File: src/rtl/panic_deframer_pkg.sv
// Descriptor field map (the panic_define.v field layout) and shared helpers for
// the PANIC deframer. The `PANIC_DESC_* macros describe where the descriptor
// fields sit in the first beat of a packet.

`ifndef PANIC_DEFINE_V
`define PANIC_DEFINE_V
`define PANIC_DESC_WIDTH    64
`define PANIC_DESC_LEN_OF   0
`define PANIC_DESC_LEN_SIZE 16
`define PANIC_DESC_DROP_OF  16
`endif

package panic_deframer_pkg;

    localparam int unsigned DescWidth   = `PANIC_DESC_WIDTH;
    localparam int unsigned DescLenOf   = `PANIC_DESC_LEN_OF;
    localparam int unsigned DescLenSize = `PANIC_DESC_LEN_SIZE;
    localparam int unsigned DescDropOf  = `PANIC_DESC_DROP_OF;

    // Drop flag carried in the descriptor.
    function automatic logic desc_drop(input logic [DescWidth-1:0] desc);
        return desc[DescDropOf];
    endfunction

    // Expected payload length in bytes carried in the descriptor.
    function automatic logic [DescLenSize-1:0] desc_len(input logic [DescWidth-1:0] desc);
        return desc[DescLenOf +: DescLenSize];
    endfunction

endpackage

File: src/rtl/panic_desc_reg.sv
// One-entry valid/ready register holding the most recently extracted
// descriptor. Accepts a new entry in the same cycle the held one drains.

module panic_desc_reg #(
    parameter int unsigned DATA_WIDTH = 64,
    parameter int unsigned USER_WIDTH = 1
) (
    input  logic                  clk,
    input  logic                  rst,
    input  logic [DATA_WIDTH-1:0] in_data,
    input  logic [USER_WIDTH-1:0] in_user,
    input  logic                  in_valid,
    output logic                  in_ready,
    output logic [DATA_WIDTH-1:0] out_data,
    output logic [USER_WIDTH-1:0] out_user,
    output logic                  out_valid,
    input  logic                  out_ready
);

    logic                  valid_q, valid_d;
    logic [DATA_WIDTH-1:0] data_q, data_d;
    logic [USER_WIDTH-1:0] user_q, user_d;

    assign in_ready  = !valid_q || out_ready;
    assign out_data  = data_q;
    assign out_user  = user_q;
    assign out_valid = valid_q;

    // Load on an input handshake, otherwise empty once the consumer takes the entry.
    always_comb begin
        valid_d = valid_q;
        data_d  = data_q;
        user_d  = user_q;
        if (in_valid && in_ready) begin
            valid_d = 1'b1;
            data_d  = in_data;
            user_d  = in_user;
        end else if (out_ready) begin
            valid_d = 1'b0;
        end
    end

    // Entry storage with asynchronous clear.
    always_ff @(posedge clk or posedge rst) begin
        if (rst) begin
            valid_q <= 1'b0;
            data_q  <= '0;
            user_q  <= '0;
        end else begin
            valid_q <= valid_d;
            data_q  <= data_d;
            user_q  <= user_d;
        end
    end

endmodule

File: src/rtl/panic_deframer.sv
// PANIC deframer: splits each crossbar packet into a descriptor (first beat)
// and a payload stream (remaining beats), or discards the payload when the
// descriptor's drop flag is set. Defining PANIC_DEFRAMER_LEN_CHECK_EN adds a
// payload byte counter that flags length mismatches on stat_len_err.

module panic_deframer
    import panic_deframer_pkg::*;
#(
    parameter int unsigned SWITCH_DATA_WIDTH = 512,
    parameter int unsigned SWITCH_KEEP_WIDTH = SWITCH_DATA_WIDTH / 8,
    parameter int unsigned SWITCH_DEST_WIDTH = 3,
    parameter int unsigned SWITCH_USER_WIDTH = 1,
    parameter int unsigned LEN_WIDTH         = 16
) (
    input  logic                         clk,
    input  logic                         rst,

    input  logic [SWITCH_DATA_WIDTH-1:0] s_axis_tdata,
    input  logic [SWITCH_KEEP_WIDTH-1:0] s_axis_tkeep,
    input  logic                         s_axis_tvalid,
    output logic                         s_axis_tready,
    input  logic                         s_axis_tlast,
    input  logic [SWITCH_DEST_WIDTH-1:0] s_axis_tdest,
    input  logic [SWITCH_USER_WIDTH-1:0] s_axis_tuser,

    output logic [`PANIC_DESC_WIDTH-1:0] m_desc_tdata,
    output logic                         m_desc_tvalid,
    input  logic                         m_desc_tready,
    output logic [SWITCH_USER_WIDTH-1:0] m_desc_tuser,

    output logic [SWITCH_DATA_WIDTH-1:0] m_data_axis_tdata,
    output logic [SWITCH_KEEP_WIDTH-1:0] m_data_axis_tkeep,
    output logic                         m_data_axis_tvalid,
    input  logic                         m_data_axis_tready,
    output logic                         m_data_axis_tlast,

    output logic                         stat_drop,
    output logic                         stat_len_err,
    output logic [31:0]                  stat_pkt_cnt
);

    typedef enum logic [1:0] {
        StHead    = 2'd0,
        StData    = 2'd1,
        StDiscard = 2'd2
    } state_e;

    state_e         state_q, state_d;
    logic           stat_drop_q, stat_drop_d;
    logic [31:0]    pkt_cnt_q, pkt_cnt_d;

    logic [DescWidth-1:0] head_desc;
    logic                 desc_in_valid;
    logic                 desc_in_ready;
    logic                 s_hs;

    assign head_desc     = s_axis_tdata[DescWidth-1:0];
    assign desc_in_valid = (state_q == StHead) && s_axis_tvalid;
    assign s_hs          = s_axis_tvalid && s_axis_tready;

    panic_desc_reg #(
        .DATA_WIDTH (DescWidth),
        .USER_WIDTH (SWITCH_USER_WIDTH)
    ) u_desc_reg (
        .clk       (clk),
        .rst       (rst),
        .in_data   (head_desc),
        .in_user   (s_axis_tuser),
        .in_valid  (desc_in_valid),
        .in_ready  (desc_in_ready),
        .out_data  (m_desc_tdata),
        .out_user  (m_desc_tuser),
        .out_valid (m_desc_tvalid),
        .out_ready (m_desc_tready)
    );

    // Payload is a straight wire-through; only tvalid is gated by the state.
    assign m_data_axis_tdata  = s_axis_tdata;
    assign m_data_axis_tkeep  = s_axis_tkeep;
    assign m_data_axis_tlast  = s_axis_tlast;
    assign m_data_axis_tvalid = (state_q == StData) && s_axis_tvalid;

    // Input backpressure follows whichever sink owns the current beat.
    always_comb begin
        s_axis_tready = 1'b0;
        unique case (state_q)
            StHead:    s_axis_tready = desc_in_ready;
            StData:    s_axis_tready = m_data_axis_tready;
            StDiscard: s_axis_tready = 1'b1;
            default:   s_axis_tready = 1'b0;
        endcase
    end

    // Next-state, drop pulse and delivered-descriptor count.
    always_comb begin
        state_d     = state_q;
        stat_drop_d = 1'b0;
        pkt_cnt_d   = pkt_cnt_q + {31'd0, (m_desc_tvalid && m_desc_tready)};
        unique case (state_q)
            StHead: begin
                if (s_hs && !s_axis_tlast) begin
                    if (desc_drop(head_desc)) begin
                        state_d     = StDiscard;
                        stat_drop_d = 1'b1;
                    end else begin
                        state_d = StData;
                    end
                end
            end
            StData, StDiscard: begin
                if (s_hs && s_axis_tlast) begin
                    state_d = StHead;
                end
            end
            default: state_d = StHead;
        endcase
    end

    // Parser state and statistics registers.
    always_ff @(posedge clk or posedge rst) begin
        if (rst) begin
            state_q     <= StHead;
            stat_drop_q <= 1'b0;
            pkt_cnt_q   <= '0;
        end else begin
            state_q     <= state_d;
            stat_drop_q <= stat_drop_d;
            pkt_cnt_q   <= pkt_cnt_d;
        end
    end

    assign stat_drop    = stat_drop_q;
    assign stat_pkt_cnt = pkt_cnt_q;

`ifdef PANIC_DEFRAMER_LEN_CHECK_EN
    logic [LEN_WIDTH-1:0] len_cnt_q, len_cnt_d;
    logic [LEN_WIDTH-1:0] exp_len_q, exp_len_d;
    logic [LEN_WIDTH-1:0] beat_bytes;
    logic [LEN_WIDTH-1:0] final_cnt;
    logic                 len_err_q, len_err_d;

    // Bytes enabled on the current beat.
    always_comb begin
        beat_bytes = '0;
        for (int i = 0; i < SWITCH_KEEP_WIDTH; i++) begin
            beat_bytes = beat_bytes + LEN_WIDTH'(s_axis_tkeep[i]);
        end
    end

    // Count payload bytes (wrapping) and compare against the descriptor on tlast.
    always_comb begin
        len_cnt_d = len_cnt_q;
        exp_len_d = exp_len_q;
        len_err_d = 1'b0;
        final_cnt = len_cnt_q + beat_bytes;
        if (state_q == StHead && s_hs && !s_axis_tlast && !desc_drop(head_desc)) begin
            exp_len_d = LEN_WIDTH'(desc_len(head_desc));
            len_cnt_d = '0;
        end
        if (state_q == StData && s_hs) begin
            if (s_axis_tlast) begin
                len_err_d = (final_cnt != exp_len_q);
                len_cnt_d = '0;
            end else begin
                len_cnt_d = final_cnt;
            end
        end
    end

    // Length checker registers.
    always_ff @(posedge clk or posedge rst) begin
        if (rst) begin
            len_cnt_q <= '0;
            exp_len_q <= '0;
            len_err_q <= 1'b0;
        end else begin
            len_cnt_q <= len_cnt_d;
            exp_len_q <= exp_len_d;
            len_err_q <= len_err_d;
        end
    end

    assign stat_len_err = len_err_q;

    logic unused_sink;
    assign unused_sink = ^s_axis_tdest;
`else
    assign stat_len_err = 1'b0;

    // Routing tag and counter width have no consumer in this build.
    logic unused_sink;
    assign unused_sink = ^{s_axis_tdest, LEN_WIDTH};
`endif

endmodule

File: config.mk
export PLATFORM = asap7
export DESIGN_NAME = panic_deframer
export DESIGN_NICKNAME = d
export VERILOG_FILES = /design/src/rtl/panic_deframer_pkg.sv /design/src/rtl/panic_desc_reg.sv /design/src/rtl/panic_deframer.sv
export SDC_FILE = /design/constraint.sdc
export NUM_CORES = 1
export LEC_CHECK = 0
export BUFFER_PORTS_ARGS = -buffer_cell BUFx2_ASAP7_75t_R
export CORE_AREA = 1 1 42.6 42.8
export CORNER = WC
export DETAILED_ROUTE_END_ITERATION = 10
export DIE_AREA = 0 0 43.6 43.8
export GPL_ROUTABILITY_DRIVEN = 0
export GPL_TIMING_DRIVEN = 0
export MAX_ROUTING_LAYER = M5
export PLACE_DENSITY = 0.34
export SLEW_MARGIN = 10
export SYNTH_ARGS = -nofsm -noshare
export SYNTH_HDL_FRONTEND = slang
export SYNTH_HIERARCHICAL = 1
export SYNTH_MINIMUM_KEEP_SIZE = 0
export SYNTH_SLANG_ARGS = --single-unit
File: constraint.sdc
# times in ps, capacitances in fF
create_clock -name clk -period 421 [get_ports clk]
set_clock_uncertainty 5 [all_clocks]
set_input_delay 21.05 -clock clk [delete_from_list [all_inputs] [get_ports clk]]
set_output_delay 21.05 -clock clk [all_outputs]
set_load 1 [all_outputs]
======== Yosys cells after proc, flatten, opt, wreduce, memory -nomap -nowiden ========
Cells that the tools add are included.
storage, ports and cells
  register bits ........................... 101
  logic and storage cells ................. 35
cells by class
  add/subtract/negate cells ............... 1
  equality and inequality tests ........... 4
  mux-type cells .......................... 10
  reduce and logical (&&, ||, !) cells .... 14
operators with widths
  operator                                                                  count
  32-bit by 1-bit adder with 32-bit output                                  1
  1-bit logical AND                                                         7
  2-bit 2-to-1 mux                                                          3
  1-bit 2-to-1 mux                                                          5
  2-bit case mux with 2 select lines                                        1
  1-bit case mux with 3 select lines                                        1
  2-bit by 1-bit equality test with 1-bit output (second input constant)    1
  2-bit equality test (second input constant)                               1
  1-bit zero test                                                           2
  2-bit zero test                                                           1
  2-bit by 1-bit inequality test with 1-bit output (second input constant)  1
  2-bit inequality test (second input constant)                             1
  2-bit AND reduction                                                       1
  2-bit nonzero test                                                        1
  2-bit OR reduction                                                        1
  1-bit logical OR                                                          1

======== Longest topological paths before layout ========
Gate-level depths: netlist of run 1.
  depth in word-level cells ............... 7
  mapped depth ............................ 8
  gate-level depth less buffers ........... 6

======== Hierarchy ========
Netlist of run 1, hierarchy kept.
modules (own cells, without submodules)
  module          instances  cells each  area each (µm²)  sequential area each (µm²)
  panic_deframer  1          753         68.934           13.268
  panic_desc_reg  1          283         42.136           25.019

======== Worst setup path after synthesis of run 1 ========
Ideal clock, no wire load.
  kind .................................... reg-to-reg
  from .................................... register u_desc_reg.valid_q, in the netlist u_desc_reg/out_valid
  to ...................................... register pkt_cnt_q[28], in the netlist stat_pkt_cnt[28]
  library setup time ...................... 34.2 ps
  arrival ................................. 455.5 ps
  data required time ...................... 381.8 ps
  setup slack ............................. -73.7 ps
  stages on the path, launching flop included .. 8
  buffers on the path ..................... 1
  clock period less this slack ............ 494.7 ps
  path through ............................ DFFASRHQNx1 INVx1 NAND2x1 OR5x1 OR3x1 BUFx2 OR5x1 XNOR2x2
between the ends
  word-level cells in the longest chain between the ends .. 2
ends and longest elaborated chain
  item                                      line                   source
  from (decl)                               panic_desc_reg.sv:20   logic valid_q, valid_d;
  from (signal assigned)                    panic_desc_reg.sv:50   valid_q <= valid_d;
  1-bit logical AND                         panic_deframer.sv:98   pkt_cnt_d = pkt_cnt_q + {31'd0, (m_desc_tvalid && m_desc_tready)};
  32-bit by 1-bit adder with 32-bit output  panic_deframer.sv:98
  via pkt_cnt_d[28]                         panic_deframer.sv:50   logic [31:0] pkt_cnt_q, pkt_cnt_d;
  to (signal assigned)                      panic_deframer.sv:128  pkt_cnt_q <= pkt_cnt_d;
  to (decl)                                 panic_deframer.sv:50
The timed path passes the listed nets, and every way through them passes these cells.
A chain may end at the register's enable or synchronous reset.

======== Worst setup path in the final report of run 1 ========
  from .................................... register pkt_cnt_q[4], in the netlist stat_pkt_cnt[4]
  to ...................................... register pkt_cnt_q[30], in the netlist stat_pkt_cnt[30]
between the ends
  word-level cells in the longest chain between the ends .. 1
ends and longest elaborated chain
  item                                      line
  32-bit by 1-bit adder with 32-bit output  panic_deframer.sv:98
  via pkt_cnt_d[30]                         panic_deframer.sv:50
The timed path passes the listed nets, and every way through them passes these cells.

==> results_dict.tcl, run 1 <==
set metrics [dict create \
    status "finished with violations" \
    violations "negative setup slack" \
    fin_crit_ps 478 \
    fp-row-count 154 \
    max_cap_violations 0 \
    ys_seq_area_frac 0.345 \
    multi_input_comb_area_um2 24.6 \
    clockBufferDepth 2 \
    die_h_um 43.8 \
    yosysWarnings 33 \
    syn_avg_cell_area_um2 0.107 \
    worstSetupStartpointType "register" \
    drive_above_1_share 0.803 \
    areaGrowthSynthToFinish_pct 83.3 \
    grt_pass1_vias 13182 \
    overflow 0 \
    clk_latency_ps 93 \
    htree_levels 3 \
    drt_iter0_drc 145 \
    synth_flop_cell "DFFASRHQNx1" \
    routed_via_density 5.36 \
    cts_root_buffer "BUFx8" \
    min_path_type "in -> reg" \
    synth_area_leaders "BUFx2 (38%), DFFASRHQNx1 (34%), OA21x2 (6.1%)" \
    critPathMaxFanout 5 \
    slew_violations 0 \
    drt_pass1_iterations 4 \
    rrSetupSlack_ps -57 \
    die-area_mm2 0.00191 \
    synth.top_cell.area_share 0.385 \
    ant_nets 0 \
    cts_tree "done" \
    nets 2683 \
    rsz0062_at_grt "true" \
    fin_crit_sh 1.14 \
    ir_drop_v 0.00139 \
    die_x_um 43.6 \
    synthCells 1036 \
    final-seq-area_um2 38.3 \
    synth_common_cells "BUFx2 (586), INVx1 (106), DFFASRHQNx1 (101), NAND2x1 (69), OA21x2 (66)" \
    synth_top_area_cell "BUFx2" \
    max_freq_mhz 2090 \
    setup_viol 22 \
    place_hpwl_mm 9.46 \
    port_buffers 748 \
    wl_m4_mm 1.76 \
    cts_buffers 9 \
    post-place-ws_ps -108 \
    grt_pass1_wl_mm 12.6 \
    num_vias 13343 \
    ys_types 25 \
    dp.cells 2273 \
    n_antenna_cell 0 \
    cts_sinks 101 \
    wl_per_cell_um 4.21 \
    initial_utilization 0.0643 \
    slew_headroom 0.535 \
    ys_async_sr_fraction 1.00 \
    tightestPinTransition_ps 149 \
    hold_viol 0 \
    core-area_mm2 0.00173 \
    worstPathRequired_ps 476 \
    ys_ff_latch 101 \
    m2Wirelength_mm 3.42 \
    path_clk_slew_ps 34 \
    arrival_ps 534 \
    grt_use_total 0.0808 \
    grt_use_m2 0.111 \
    synthMostInstantiatedCell "BUFx2" \
    syn_area_um2 111 \
    pin_count 1265 \
    grt_max_degree 30 \
    power_density_mw_per_mm2 6190 \
    p_leak_uw 2.28 \
    fin_ws_ps -57.3 \
    grt_use_m3 0.108 \
    criticalPathCategory "reg -> reg" \
    route.detailed.drc 0 \
    route.m3.wl_mm 4.13 \
    drt-total-wl_mm 10.5 \
    gr-usage-m4 0.0547 \
    final_cells 2488 \
    fillCellCount 6946 \
    grt_busiest_layer "M2" \
    critPathCaptureType "register" \
]
[critical path: stages, from the launching register on]
cell         delay, ps
DFFASRHQNx1        105
OR3x1               51
OR4x1               64
BUFx6f              34
OR5x2               84
OR5x1               80
XNOR2x1             22
[cell usage in the layout (no fill, tap or decap), drive strengths merged]
cell type	netlist	layout
BUF	598	1560
INV	106	109
DFFASRHQN	101	101
TIEHI	2	101
NAND2	69	69
OA21	66	66
XNOR2	30	30
OR3	16	16
OR4	15	15
OR5	9	9
OR2	6	6
AND3	4	4
AND2	3	3
OAI21	3	3
AO21	2	2
NOR2	2	2
CKINVDC	0	2
OA211	1	1
NOR3	1	1
AND4	1	1
TIELO	1	1
[power by group]
group          internal, uW  switching (uW)
Combinational           404             299
Sequential              323            62.8
Clock                  71.4            98.5
[flip-flops by register name, indices dropped and copies added, names as in the netlist]
register / flops
u_desc_reg/out_data: 64
stat_pkt_cnt: 32
state_q: 2
stat_drop: 1
u_desc_reg/out_user: 1
u_desc_reg/out_valid: 1
[final timing paths]
check,cells past startpoint,endpoint,from
min in group asynchronous,5,u_desc_reg/out_data[63],rst
max reg2reg,6,stat_pkt_cnt[30],stat_pkt_cnt[4]
max,6,stat_pkt_cnt[30],stat_pkt_cnt[4]
max in group asynchronous,7,stat_pkt_cnt[30],rst
min,4,u_desc_reg/out_data[42],s_axis_tdata[42]
min reg2reg,2,u_desc_reg/out_data[9],u_desc_reg/out_data[9]
[metrics by stage]
step	util	hold WS (ps)	instance area, um2	total power [uW]	TNS [ps]
floorplan	-	25.5	115	732	-666
global placement	0.105	58.6	181	1020	-15843
detailed placement	0.106	52.0	182	1010	-3912
CTS	0.116	0.219	200	1240	-792
global route	0.118	0.0684	204	1340	-910
finish	0.118	9.85	204	1260	-626
[repair_timing]
action                                  in CTS  in global routing
pin swaps                                   16                 18
hold buffers                               164                  1
setup buffers                               22                 13
endpoints found under the setup margin      90                 80
gates resized for setup                     31                 52
hold endpoints to repair                    94                  1
cloned                                       0                  6
[cell type report]
type / instances / share of cell area
Buffer: 594 / 0.222
Clock buffer: 11 / 0.00895
Clock inverter: 5 / 0.00466
Inverter: 106 / 0.0231
Multi-Input combinational cell: 228 / 0.121
Sequential cell: 101 / 0.188
Tap cell: 386 / 0.0553
Tie cell: 102 / 0.0219
Timing Repair Buffer: 955 / 0.356
[layer usage]
metal | up-vias | part of all wire
M4 | 744 | 0.17
M2 | 6419 | 0.33
M6 | 0 | 0
M3 | 1613 | 0.39
M1 | 4567 | -
M7 | - | 0
M5 | 0 | 0.11
[cell families after synthesis]
family / count (synthesis) / synth area share
AOI/OAI and AO/OA: 72 / 0.0664
xor gates and xnor gates: 30 / 0.0440
buffers and inverters: 704 / 0.438
DFF: 101 / 0.345
other: 3 / 0.00118
and+or+nand+nor: 126 / 0.105
Note: power is estimated with default switching activity, not from simulation.
==> run 2: changes to the inputs <==
--- a/config.mk
+++ b/config.mk
@@ -6,10 +6,10 @@
 export NUM_CORES = 1
 export LEC_CHECK = 0
 export BUFFER_PORTS_ARGS = -buffer_cell BUFx2_ASAP7_75t_R
-export CORE_AREA = 1 1 42.6 42.8
+export CORE_AREA = 1 1 42.4 42.6
 export CORNER = WC
 export DETAILED_ROUTE_END_ITERATION = 10
-export DIE_AREA = 0 0 43.6 43.8
+export DIE_AREA = 0 0 43.4 43.6
 export GPL_ROUTABILITY_DRIVEN = 0
 export GPL_TIMING_DRIVEN = 0
 export MAX_ROUTING_LAYER = M5
@@ -17,6 +17,4 @@
 export SLEW_MARGIN = 10
 export SYNTH_ARGS = -nofsm -noshare
 export SYNTH_HDL_FRONTEND = slang
-export SYNTH_HIERARCHICAL = 1
-export SYNTH_MINIMUM_KEEP_SIZE = 0
 export SYNTH_SLANG_ARGS = --single-unit
==> run 2 against run 1 <==
  * The run still ends with negative setup slack unresolved
  * Core utilization down 0.16 points
  * Sequential cell count unchanged
  * Power down 1.4%
  * Critical path depth unchanged
  * Sequential share of layout area up 0.46 points
  * Combinational power down 6.1%
  * Largest power group unchanged
  * Highest routed layer unchanged
==> results_dict.tcl, run 2 <==
set metrics [dict create \
    status "finished with violations" \
    violations "negative setup slack" \
    layout_common_cells "BUFx2 (1517), INVx1 (103), DFFASRHQNx1 (101), TIEHIx1 (101)" \
    grt_use_total 0.0794 \
    p_int_uw 787 \
    fin_ws_ps -74.8 \
    tightestPinTransition_ps 134 \
    die_h_um 43.6 \
    criticalPathCategory "reg -> reg" \
    synth_common_cells "BUFx2 (594), INVx1 (104), DFFASRHQNx1 (101), NAND2x1 (66), OA21x2 (66)" \
    p_leak_uw 2.11 \
    rsz0062_at_grt "true" \
    areaGrowthSynthToFinish_pct 80.9 \
    cts_buffers 9 \
    max_cap_violations 0 \
    critPathCaptureType "register" \
    cts_tree "done" \
    cp_common_cell "OR5x1" \
    max_freq_mhz 2020 \
    synth_flop_cell "DFFASRHQNx1" \
    overflow 0 \
    cp_slowest_cell "DFFASRHQNx1" \
    place_hpwl_mm 9.13 \
    p_clk_frac 0.140 \
    drive_above_1_share 0.795 \
    path_clk_slew_ps 37 \
    fin_crit_ps 496 \
    worstPathRequired_ps 482 \
    ys_ff_latch 101 \
    cts_root_buffer "BUFx8" \
    wl_per_cell_um 4.03 \
    grt_pass1_wl_mm 12.4 \
    num_vias 12977 \
    hold_viol 0 \
    die-area_mm2 0.00189 \
    grt_pass1_vias 12754 \
    die_x_um 43.4 \
    pin_count 1265 \
    route.detailed.drc 0 \
    postPlaceCellArea_um2 181 \
    min_path_type "in -> reg" \
    clockBufferDepth 2 \
    p_comb_frac 0.532 \
    synth_top_area_cell "BUFx2" \
    ys_async_sr_fraction 1.00 \
    arrival_ps 557 \
    setup_viol 27 \
    drt-total-wl_mm 9.98 \
    slowest_delay_ps 118 \
    initial_utilization 0.0643 \
    worstSetupStartpointType "register" \
    port_buffers 748 \
    ir_drop_v 0.00143 \
    cts_sinks 101 \
    slew_headroom 0.581 \
    p_sw_uw 455 \
    ant_nets 0 \
    core-area_mm2 0.00171 \
    power_density_mw_per_mm2 6260 \
    ys_types 24 \
    clk_latency_ps 92 \
    synth_area_leaders "BUFx2 (39%), DFFASRHQNx1 (35%), OA21x2 (6.1%)" \
    seqPwrFrac 0.328 \
    routed_via_density 5.24 \
    largest_register_ffs 64 \
    fin_crit_sh 1.18 \
    synthMostInstantiatedCell "BUFx2" \
    final_area_um2 199 \
    critPathTopFamily "simple AND/OR/NAND/NOR gates" \
    critPathMaxFanout 6 \
    n_antenna_cell 0 \
    critPathBufInv 1 \
    synthCells 1028 \
    fp-row-count 153 \
    htree_levels 3 \
    post-place-ws_ps -137 \
    tns_ps -1242 \
    syn_area_um2 110 \
    synth.top_cell.area_share 0.394 \
    postLayoutCoreUtil 0.116 \
    path_cells "OR4x1 > OR3x1 > OR5x1 > BUFx6f > OR5x1 > XNOR2x1" \
    grt_max_degree 38 \
    final_common_cell "BUFx2" \
    fillCellCount 6912 \
    drt_pass1_iterations 4 \
    yosysWarnings 1 \
    syn_avg_cell_area_um2 0.107 \
    p_sw_frac 0.366 \
    nets 2673 \
    drt_iter0_drc 122 \
    slew_violations 0 \
    ys_seq_area_frac 0.349 \
    hold_slack_ps 11.3 \
]
==> run 2: cell types whose count changed in the layout (fill, tap and decap cells not counted), moves of 3 or more <==
cell     change
INVx6        +3
BUFx2        +8
BUFx12f     -14
BUFx3        +4
NOR2x1       +6
NAND2x2      -8
NAND2x1      +5
==> run 2: worst paths after layout <==
kind / end / slack (ps) / start / cells after the start
max: stat_pkt_cnt[29] / -75 / stat_pkt_cnt[14] / 6
min: u_desc_reg.out_data[8] / 11 / s_axis_tdata[8] / 4
max reg2reg: stat_pkt_cnt[29] / -75 / stat_pkt_cnt[14] / 6
min reg2reg: stat_pkt_cnt[31] / 96 / stat_pkt_cnt[31] / 2
max in group asynchronous: u_desc_reg.out_data[12] / 250 / rst / 7
min in group asynchronous: u_desc_reg.out_data[36] / 32 / rst / 6
==> run 2: worst register-to-register path, delay by kind of cell (launching register included) <==
family                    cells  stage delay (ps)
DFF                           1              118
xor gates and xnor gates      1               22
buffers and inverters         1               37
and+or+nand+nor               4              288
==> run 2: metal layers <==
layer | share of wire | global-route usage | wire length, um
M7 | 0 | - | 0
M6 | 0 | - | 0
M5 | 0.12 | 0.0423 | 1210
M4 | 0.17 | 0.0559 | 1740
M3 | 0.38 | 0.101 | 3790
M2 | 0.32 | 0.108 | 3240
==> run 2: per-stage QoR <==
| step | std cells | power [uW] |
|---|---|---|
| 2_1_floorplan | 1128 | 765 |
| 3_3_place_gp | 2259 | 1050 |
| 3_5_place_dp | 2261 | 1050 |
| 4_1_cts | 2468 | 1280 |
| 5_1_grt | 2475 | 1330 |
| 6_report | 2475 | 1240 |
==> run 2: layout make-up <==
type                    instances  area (um2)  area share
clock inverters                 6       0.671     0.00337
flip-flops and latches        101        38.3       0.193
multi-input cells             224        23.4       0.118
tie cells                     102        4.46      0.0224
plain buffers                 596        44.0       0.221
inverters                     105        4.68      0.0235
repair buffers                948        70.3       0.354
clock buffers                  10        1.75     0.00880
well taps                     383        11.2      0.0562
==> run 2: cells by family after synthesis <==
kind of cell | count (synthesis) | synth area share
buf+inv | 701 | 0.438
simple gates | 122 | 0.102
flops | 101 | 0.349
compound gates | 73 | 0.0682
xor+xnor | 29 | 0.0431
other cells | 2 | 0.000796
==> run 2: power by group through the flow <==
stage               sequential [uW]  combinational [uW]  clock [uW]
floorplan                       410                 355           0
global placement                423                 631           0
detailed placement              420                 631           0
CTS                             410                 681         187
global route                    415                 716         195
finish                          408                 662         174
==> run 2: timing repair <==
item | in CTS | in global routing
setup endpoints to repair | 84 | 66
setup buffers | 24 | 5
endpoints found under the hold margin | 106 | 2
pin swaps | 21 | 8
hold buffers | 168 | 2
==> run 3: changes to the inputs <==
--- a/config.mk
+++ b/config.mk
@@ -11,7 +11,6 @@
 export DETAILED_ROUTE_END_ITERATION = 10
 export DIE_AREA = 0 0 43.4 43.6
 export GPL_ROUTABILITY_DRIVEN = 0
-export GPL_TIMING_DRIVEN = 0
 export MAX_ROUTING_LAYER = M5
 export PLACE_DENSITY = 0.34
 export SLEW_MARGIN = 10
==> run 3 against run 2 <==
  * The flow still finishes with violations (negative setup slack)
  * Non-clock buffer count is 1064 lower
  * Global-route usage is 1.1 points lower
  * Combinational power fell by 19%
  * Worst setup slack better by 31 ps
  * Die area unchanged
  * Critical path depth shrank 1
  * Critical path type unchanged
  * Critical endpoint is now stat_pkt_cnt[22]
==> results_dict.tcl, run 3 (same netlist as run 2, synthesis figures left out) <==
set metrics [dict create \
    status "finished with violations" \
    violations "negative setup slack" \
    drt-total-wl_mm 8.56 \
    die_h_um 43.6 \
    wl_per_cell_um 6.07 \
    path_cells "OR4x1 > OR5x1 > OR4x2 > OR5x1 > XNOR2x1" \
    power_density_mw_per_mm2 9200 \
    final_area_um2 121 \
    tightestPinTransition_ps 224 \
    worstSetupStartpointType "register" \
    overflow 0 \
    clk_latency_ps 94 \
    criticalPathCategory "reg -> reg" \
    n_antenna_cell 0 \
    cp_common_cell "OR5x1" \
    slowest_delay_ps 97 \
    grt_max_degree 54 \
    layout_common_cells "BUFx2 (466), INVx1 (102), DFFASRHQNx1 (101), TIEHIx1 (101)" \
    fp-row-count 153 \
    grt_pass1_vias 6985 \
    grt_pass1_wl_mm 9.92 \
    drive_above_1_share 0.587 \
    pin_count 1265 \
    post-place-ws_ps -59.8 \
    critPathCaptureType "register" \
    cts_root_buffer "BUFx8" \
    critPathBufInv 0 \
    critPathMaxFanout 7 \
    max_cap_violations 0 \
    num_vias 7481 \
    routed_via_density 5.30 \
    slew_headroom 0.301 \
    place_hpwl_mm 7.72 \
    areaGrowthSynthToFinish_pct 9.99 \
    core-area_mm2 0.00171 \
    die-area_mm2 0.00189 \
    grt_use_total 0.0685 \
    min_path_type "in -> reg" \
    cts_sinks 101 \
    fin_crit_ps 465 \
    nets 1609 \
    worstPathRequired_ps 479 \
    ir_drop_v 0.00161 \
    ant_nets 0 \
    port_buffers 236 \
    arrival_ps 523 \
    final_common_cell "BUFx2" \
    path_clk_slew_ps 39 \
    rsz0062_at_grt "true" \
    critPathTopFamily "simple AND/OR/NAND/NOR gates" \
    rrSetupSlack_ps -44 \
    setup_viol 16 \
    final_cells 1411 \
    die_x_um 43.4 \
    fin_crit_sh 1.10 \
    dp.cells 1206 \
    slew_violations 0 \
    postPlaceCellArea_um2 104 \
    cts_buffers 9 \
    htree_levels 3 \
    hold_viol 0 \
    initial_utilization 0.0643 \
    drt_iter0_drc 90 \
    tns_ps -421 \
    cp_slowest_cell "DFFASRHQNx1" \
    largest_register_ffs 64 \
    route.detailed.drc 0 \
    fin_ws_ps -44.0 \
    p_leak_uw 1.07 \
    clockBufferDepth 2 \
    cts_tree "done" \
    max_freq_mhz 2150 \
    drt_pass1_iterations 4 \
]
[run 3: cell count changes in the layout (fill, tap and decap cells not counted), moves of 2 or more]
| cell | delta |
|---|---|
| BUFx2 | -1051 |
| INVx6 | -2 |
| BUFx6f | -3 |
| BUFx3 | -8 |
[run 3: what timing repair did]
action                                 4_1_cts  5_1_grt
gates resized for setup                      1        8
endpoints found under the hold margin       81        2
setup buffers                                4       11
pin swaps                                    8        9
setup endpoints to repair                   19       33
hold buffers                               172        2
[run 3: through the flow]
stage          total power [uW]  utilization  hold slack (ps)
2_1_floorplan               765            -             28.4
3_3_place_gp                893       0.0608             34.2
3_5_place_dp                891       0.0608             34.8
4_1_cts                    1140       0.0700            0.401
5_1_grt                    1180       0.0707             1.06
6_report                   1110       0.0707             12.2
[run 3: where the power goes]
part	total [uW]	internal, uW	switching, uW
clock network	172	66.9	105
registers	404	346	58.0
logic	536	302	233
[run 3: worst min-delay path, delay by kind of cell]
kind / cells / cell delay, ps
buf+inv: 3 / 85
compound gates: 1 / 34
[run 3: path summary, 6_finish.rpt]
check,start,endpoint,depth (start not counted)
setup / recovery,stat_pkt_cnt[7],stat_pkt_cnt[22],5
hold / removal,s_axis_tdata[5],u_desc_reg.out_data[5],4
setup reg to reg,stat_pkt_cnt[7],stat_pkt_cnt[22],5
hold reg to reg,stat_pkt_cnt[31],stat_pkt_cnt[31],2
max in group asynchronous,rst,u_desc_reg.out_data[34],5
min in group asynchronous,rst,u_desc_reg.out_data[39],5
[run 3: area by class of cell]
class                           count  area (um2)
Clock buffer                        9        1.57
Clock inverter                      7        1.39
Fill cell                        6332        1590
Inverter                          105        4.68
Multi-Input combinational cell    224        23.5
Sequential cell                   101        38.3
Tap cell                          383        11.2
Tie cell                          102        4.46
Timing Repair Buffer              480        35.8
[run 3: routing by layer]
metal | up-vias | GRT usage | wire [um]
M1 | 2409 | - | -
M5 | 0 | 0.0868 | 2430
M4 | 1059 | 0.0926 | 2660
M2 | 3400 | 0.0506 | 1550
M7 | - | - | 0
M3 | 613 | 0.0513 | 1920
M6 | 0 | - | 0
